[config.mk]
export PLATFORM = ihp-sg13g2
export DESIGN_NAME = mult_arbiter
export DESIGN_NICKNAME = d
export VERILOG_FILES = /design/src/rtl/mult_arbiter.sv
export SDC_FILE = /design/constraint.sdc
export NUM_CORES = 1
export LEC_CHECK = 0
export BUFFER_PORTS_ARGS = -buffer_cell sg13g2_buf_4
export CORE_ASPECT_RATIO = 0.5
export CORE_UTILIZATION = 54
export DETAILED_ROUTE_END_ITERATION = 7
export PLACE_DENSITY = 0.89
export SLEW_MARGIN = 0
export SYNTH_ARGS = -nofsm -noshare
export SYNTH_HDL_FRONTEND = slang
export SYNTH_SLANG_ARGS = --single-unit
[constraint.sdc]
create_clock -name clk -period 3.5 [get_ports clk]
set_clock_uncertainty 0.2 [all_clocks]
set_input_delay 0.175 -clock clk [delete_from_list [all_inputs] [get_ports clk]]
set_output_delay 0.175 -clock clk [all_outputs]
set_load 0.005 [all_outputs]
[src/rtl/mult_arbiter.sv]
// mult_arbiter: round-robin front end that shares one sequential multiplier
// (run/ready/product handshake) between two requesters. It latches the
// winner's operands, pulses run, waits for ready with a timeout, and routes
// the product or an abort indication back to the winner.
`timescale 1ns/1ps

module mult_arbiter #(
    parameter int unsigned WIDTH   = 32,
    parameter int unsigned TIMEOUT = 128
) (
    input  logic                 clk,
    input  logic                 reset,
    input  logic                 req0,
    input  logic                 req1,
    input  logic [WIDTH-1:0]     a0,
    input  logic [WIDTH-1:0]     b0,
    input  logic [WIDTH-1:0]     a1,
    input  logic [WIDTH-1:0]     b1,
    output logic                 gnt0,
    output logic                 gnt1,
    output logic                 done0,
    output logic                 done1,
    output logic                 err0,
    output logic                 err1,
    output logic [2*WIDTH-1:0]   result,
    output logic                 busy,
    output logic [WIDTH-1:0]     mult_multiplicand,
    output logic [WIDTH-1:0]     mult_multiplier,
    output logic                 mult_run,
    output logic                 mult_reset,
    input  logic                 mult_ready,
    input  logic [2*WIDTH-1:0]   mult_product
);

    localparam int unsigned CW = $clog2(TIMEOUT);
    // WAIT leaves on the cycle whose incremented count would reach TIMEOUT-1,
    // so the abort lands exactly TIMEOUT cycles after SETTLE.
    localparam logic [CW-1:0] CNT_LAST = CW'(TIMEOUT - 2);

    typedef enum logic [2:0] {
        S_IDLE,
        S_ISSUE,
        S_SETTLE,
        S_WAIT,
        S_DONE,
        S_RECOVER
    } state_t;

    state_t               state_q, state_d;
    logic                 owner_q, owner_d;
    logic                 last_q,  last_d;
    logic [WIDTH-1:0]     opa_q,   opa_d;
    logic [WIDTH-1:0]     opb_q,   opb_d;
    logic [2*WIDTH-1:0]   result_q, result_d;
    logic [CW-1:0]        cnt_q,   cnt_d;
    logic                 pick;

    // Arbitration: sole requester wins; on a tie, the one that did not go last.
    always_comb begin
        pick = req1;
        if (req0 && req1) begin
            pick = ~last_q;
        end
    end

    // State, ownership, operand, result and timeout registers.
    always_ff @(posedge clk or negedge reset) begin
        if (!reset) begin
            state_q  <= S_IDLE;
            owner_q  <= 1'b0;
            last_q   <= 1'b1;
            opa_q    <= '0;
            opb_q    <= '0;
            result_q <= '0;
            cnt_q    <= '0;
        end else begin
            state_q  <= state_d;
            owner_q  <= owner_d;
            last_q   <= last_d;
            opa_q    <= opa_d;
            opb_q    <= opb_d;
            result_q <= result_d;
            cnt_q    <= cnt_d;
        end
    end

    // Next-state logic for the arbitration / sequencing FSM.
    always_comb begin
        state_d  = state_q;
        owner_d  = owner_q;
        last_d   = last_q;
        opa_d    = opa_q;
        opb_d    = opb_q;
        result_d = result_q;
        cnt_d    = cnt_q;
        case (state_q)
            S_IDLE: begin
                if (req0 || req1) begin
                    owner_d = pick;
                    opa_d   = pick ? a1 : a0;
                    opb_d   = pick ? b1 : b0;
                    state_d = S_ISSUE;
                end
            end
            S_ISSUE: begin
                state_d = S_SETTLE;
            end
            S_SETTLE: begin
                // Ready is still stale here (the multiplier drops it after run).
                cnt_d   = '0;
                state_d = S_WAIT;
            end
            S_WAIT: begin
                if (mult_ready) begin
                    result_d = mult_product;
                    state_d  = S_DONE;
                end else if (cnt_q == CNT_LAST) begin
                    result_d = '0;
                    state_d  = S_RECOVER;
                end else begin
                    cnt_d = cnt_q + 1'b1;
                end
            end
            S_DONE: begin
                last_d  = owner_q;
                state_d = S_IDLE;
            end
            S_RECOVER: begin
                result_d = '0;
                last_d   = owner_q;
                state_d  = S_IDLE;
            end
            default: begin
                state_d = S_IDLE;
            end
        endcase
    end

    // Moore-decoded pulses and status from registered state and owner.
    always_comb begin
        gnt0     = 1'b0;
        gnt1     = 1'b0;
        done0    = 1'b0;
        done1    = 1'b0;
        err0     = 1'b0;
        err1     = 1'b0;
        mult_run = 1'b0;
        busy     = (state_q != S_IDLE);
        case (state_q)
            S_ISSUE: begin
                gnt0     = ~owner_q;
                gnt1     = owner_q;
                mult_run = 1'b1;
            end
            S_DONE: begin
                done0 = ~owner_q;
                done1 = owner_q;
            end
            S_RECOVER: begin
                err0 = ~owner_q;
                err1 = owner_q;
            end
            default: begin
                gnt0 = 1'b0;
            end
        endcase
    end

    assign result            = result_q;
    assign mult_multiplicand = opa_q;
    assign mult_multiplier   = opb_q;
    assign mult_reset        = ~reset | (state_q == S_RECOVER);

endmodule

==> key figures, run 1 <==
Placed design
  • PortBufs: 333
  • HPWL after DPL: 30000 um
  • Gp weighted congestion: 0.595

Yosys
  • Synthesized flop and latch total: 140
  • Post-Synthesis Cell Area: 0.0131 mm^2
  • Yosys cell types: 25
  • Seq/Total Area, Yosys: 52.5%
  • Synth Area per Inst: 19.6 um^2
  • Post-synth top area share: 52.5%
  • Post-Syn Instances: 667
  • Top cells by count, synth: dfrbpq_1, o21ai_1, mux2_1
  • Cell taking the most area after synthesis: dfrbpq_1
  • Syn nets: 864
  • Largest cells by area after synthesis: dfrbpq_1, mux2_1, o21ai_1
  • Synth warnings: 1
  • Top FF cell, synth: dfrbpq_1

Die
  • Die Y: 145 um
  • Width of the die: 255 um
  • Rows: 28
  • Num ports: 334
  • Initial Utilization: 56.3%

Outcome
  • Error: [ERROR DPL-0033] detailed placement checks failed during check placement.
  • Fail Step: clock tree synthesis
  • Status: did not finish

Clock tree
  • Post-CTS setup buffers: 0
  • # H-tree levels: 5
  • # hold bufs at CTS: 199
  • Clk buf depth: 3
  • CTS sink count: 140
  • CTS buffer count: 49
  • Root buffer cell: buf_8
  • CTS-repair resized insts: 0
[kinds of logic after synthesis]
logic type      share of synthesized area [%]
flops                                    52.5
compound gates                           15.9
buf+inv                                  6.26
mux                                      17.8
simple gates                             7.54
[through the flow]
stage	setup WS [ns]	cells	area [um^2]	hold WS [ns]	utilization, %
after floorplan	2.29	667	13100	0.0641	-
after global placement	1.66	1042	17900	0.0833	77.3
after detailed placement	1.45	1042	17900	0.0868	77.3
==> run 2: changes to the inputs <==
--- a/config.mk
+++ b/config.mk
@@ -6,10 +6,9 @@
 export NUM_CORES = 1
 export LEC_CHECK = 0
 export BUFFER_PORTS_ARGS = -buffer_cell sg13g2_buf_4
-export CORE_ASPECT_RATIO = 0.5
-export CORE_UTILIZATION = 54
+export CORE_UTILIZATION = 40
 export DETAILED_ROUTE_END_ITERATION = 7
-export PLACE_DENSITY = 0.89
+export PLACE_DENSITY_LB_ADDON = 0.15
 export SLEW_MARGIN = 0
 export SYNTH_ARGS = -nofsm -noshare
 export SYNTH_HDL_FRONTEND = slang
==> run 2 against run 1 <==
Net effect: the flow now finishes, with violations (max-fanout violations); synthesized area unchanged; synthesized cell count stayed put.
==> key figures, run 2 <==
Worst setup path
  • Crit start category: flop
  • Arr. time, crit path: 2.36 ns
  • Worst setup path class: flop to flop
  • Largest fanout on the critical path: 8
  • CP Capture Type: flop
  • Worst Path Required: 3.55 ns

Timing
  • Final min period: 2.31 ns
  • Setup_tns: 0 ns
  • Slew headroom: 79.0%
  • Max Slew Vio Count: 0
  • Max-fanout violation count: 1
  • Final period util: 66.0%
  • RSZ-0062 raised after global routing: no
  • Fmax: 433 MHz
  • Final setup viols: 0
  • Worst Max-Slew Pin Slew: 0.526 ns
  • Hold slack: 0.0729 ns
  • Final Hold Fails: 0

Finish
  • Fin area: 0.0228 mm^2
  • Most frequent cells in the layout: buf_4, dlygate4sd3_1, o21ai_1, dfrbpq_1, mux2_1
  • Layout cell share with drive strength beyond 1: 29.6%
  • Post-Route Utilization: 71.0%
  • Number of flip-flops in the largest register: 64
  • Commonest non-fill, non-tap cell in the layout: buf_4
  • Nets: 1491
  • Area growth from synthesis to layout: 74.2%
  • Antenna diodes: 0

Yosys
  • Top cells by count, synth: dfrbpq_1, o21ai_1, mux2_1
  • Top FF cell, synth: dfrbpq_1
  • Synth Area per Inst: 19.6 um^2 (unchanged)
  • Cell taking the most area after synthesis: dfrbpq_1
  • Syn nets: 864 (unchanged)
  • Post-synth top area share: 52.5% (unchanged)
  • Largest cells by area after synthesis: dfrbpq_1, mux2_1, o21ai_1
  • Yosys cell types: 25 (unchanged)
  • Post-Synthesis Cell Area: 0.0131 mm^2 (unchanged)
  • Post-Syn Instances: 667 (unchanged)
  • Seq/Total Area, Yosys: 52.5% (unchanged)
  • Synth warnings: 1 (unchanged)
  • Synthesized flop and latch total: 140 (unchanged)

Clock tree
  • Clk buf depth: 3 (unchanged)
  • CTS tree: done
  • CTS buffer count: 49 (unchanged)
  • CTS sink count: 140 (unchanged)
  • Root buffer cell: buf_8
  • Post-CTS setup buffers: 0 (unchanged)
  • # H-tree levels: 5 (unchanged)
  • Worst-path clk slew: 0.03 ns
  • Worst skew pair latency: 0.37 ns

Power and ir drop
  • PwrDens: 361 mW/mm^2
  • Internal power: 6220 uW
  • Switching Fraction: 24.4%
  • Clock power share: 23.8%
  • Sw Pwr: 2000 uW
  • Reg power frac: 43.5%
  • Worst VDD drop: 4830 uV
  • Logic pwr share: 32.7%
  • Leakage: 0.859 uW

Routing
  • WL Metal3: 16500 um
  • Post-DRT Antenna Nets: 0
  • Routed via count: 7565
  • Wire length on Metal4: 1250 um
  • DRT Wirelength: 40400 um
  • Wl on Metal2: 22600 um
  • WL per Instance: 31.0 um
  • Number of vias per cell: 5.80
  • DRC marker count from the first detailed-route iteration: 387
  • Pre-antenna DRT Iters: 4
  • Detailed-route DRC error count: 0

Global routing
  • Gr ovfl total: 0
  • Metal4 Use GR: 0.218%
  • Number of global-route vias before repair: 8105
  • Largest net degree at the start of global routing: 17
  • Top Usage Layer GRT: Metal2
  • GRT Metal2 Usage: 29.9%
  • GRT Util Overall: 11.3%
  • Metal3 Usage GRT: 16.4%
  • First-pass GRT wire length: 59700 um
  • Initial antenna violation count: 0

Die
  • Rows: 47 (+68%)
  • Initial Utilization: 40.8% (-16 points)
  • Width of the die: 216 um (-15%)
  • Die area: 0.0465 mm^2
  • Num ports: 334 (unchanged)
  • CORE AREA: 0.0321 mm^2
  • Die Y: 216 um (+49%)
  • Tap Cells: 0

Hold path
  • Hold Crit Class: input port to flop

Flow run
  • Max-Cap Viols: 0

Outcome
  • Failing checks: max-fanout violations
  • Status: complete, but fails checks

Placed design
  • PortBufs: 333 (unchanged)
  • Post-DP Area: 0.0180 mm^2 (+0.12%)
  • Gp weighted congestion: 0.633 (+6.4%)
  • HPWL after DPL: 28700 um (-4.3%)
## run 2: final cells by class
class                      count  area [um^2]
clock buffer                  49         1500
clock inverter                12         65.3
fill                        1304         9300
inverter                       7         38.1
multi-input combinational    449         5390
sequential                   140         6860
timing repair buffer         647         8910
## run 2: worst paths after layout
path / from / end / slack (ns) / cells after the start
worst max-delay path: last_q / mult_multiplier[5] / 1.19 / 7
max in group asynchronous: reset / result[63] / 1.92 / 6
worst max register to register: last_q / mult_multiplier[5] / 1.19 / 7
worst min register to register: result[12] / result[12] / 0.10 / 2
worst min-delay path: req0 / mult_multiplicand[29] / 0.07 / 3
min in group asynchronous: reset / cnt_q[1] / 0.24 / 2
## run 2: through the flow
step                total power, uW  setup WS [ns]  std cells
global route                   8600           1.03       1304
CTS                            8220           1.22       1304
floorplan                      4600           2.29        667
detailed placement             6030           1.49       1045
finish                         8230           1.19       1304
global placement               6000           1.57       1045
## run 2: timing repair
action,CTS,global route
hold buffers,198,0
resized for setup,0,0
hold endpoints to repair,135,0
## run 2: per-layer routing
layer   vias up  share of wire (%)
Metal5        -                  0
Metal4        0                3.1
Metal3      178                 41
Metal2     3525                 56
Metal1     3862                  -
## run 2: logic make-up after synthesis
| kind of cell | after synthesis | synth area share, % |
|---|---|---|
| multiplexers | 128 | 17.8 |
| buffers and inverters | 78 | 6.26 |
| AO/OA/AOI/OAI | 215 | 15.9 |
| AND/OR/NAND/NOR | 106 | 7.54 |
| flip-flops | 140 | 52.5 |
## run 2: critical path, cell delays in order, from the launching register on
cell and delay [ns]:
dfrbpq_1 0.18, o21ai_1 0.43, buf_1 0.29, buf_1 0.18
buf_1 0.20, mux2_1 0.21, dlygate4sd3_1 0.39, mux2_1 0.12
## run 2: power by group through the flow
stage	Combinational [uW]	Sequential, uW	Clock [uW]
floorplan	1100	3500	0
global placement	2430	3580	0
detailed placement	2460	3580	0
CTS	2680	3570	1970
global route	2910	3640	2050
finish	2690	3580	1960
(Power assumes the default switching activity.)
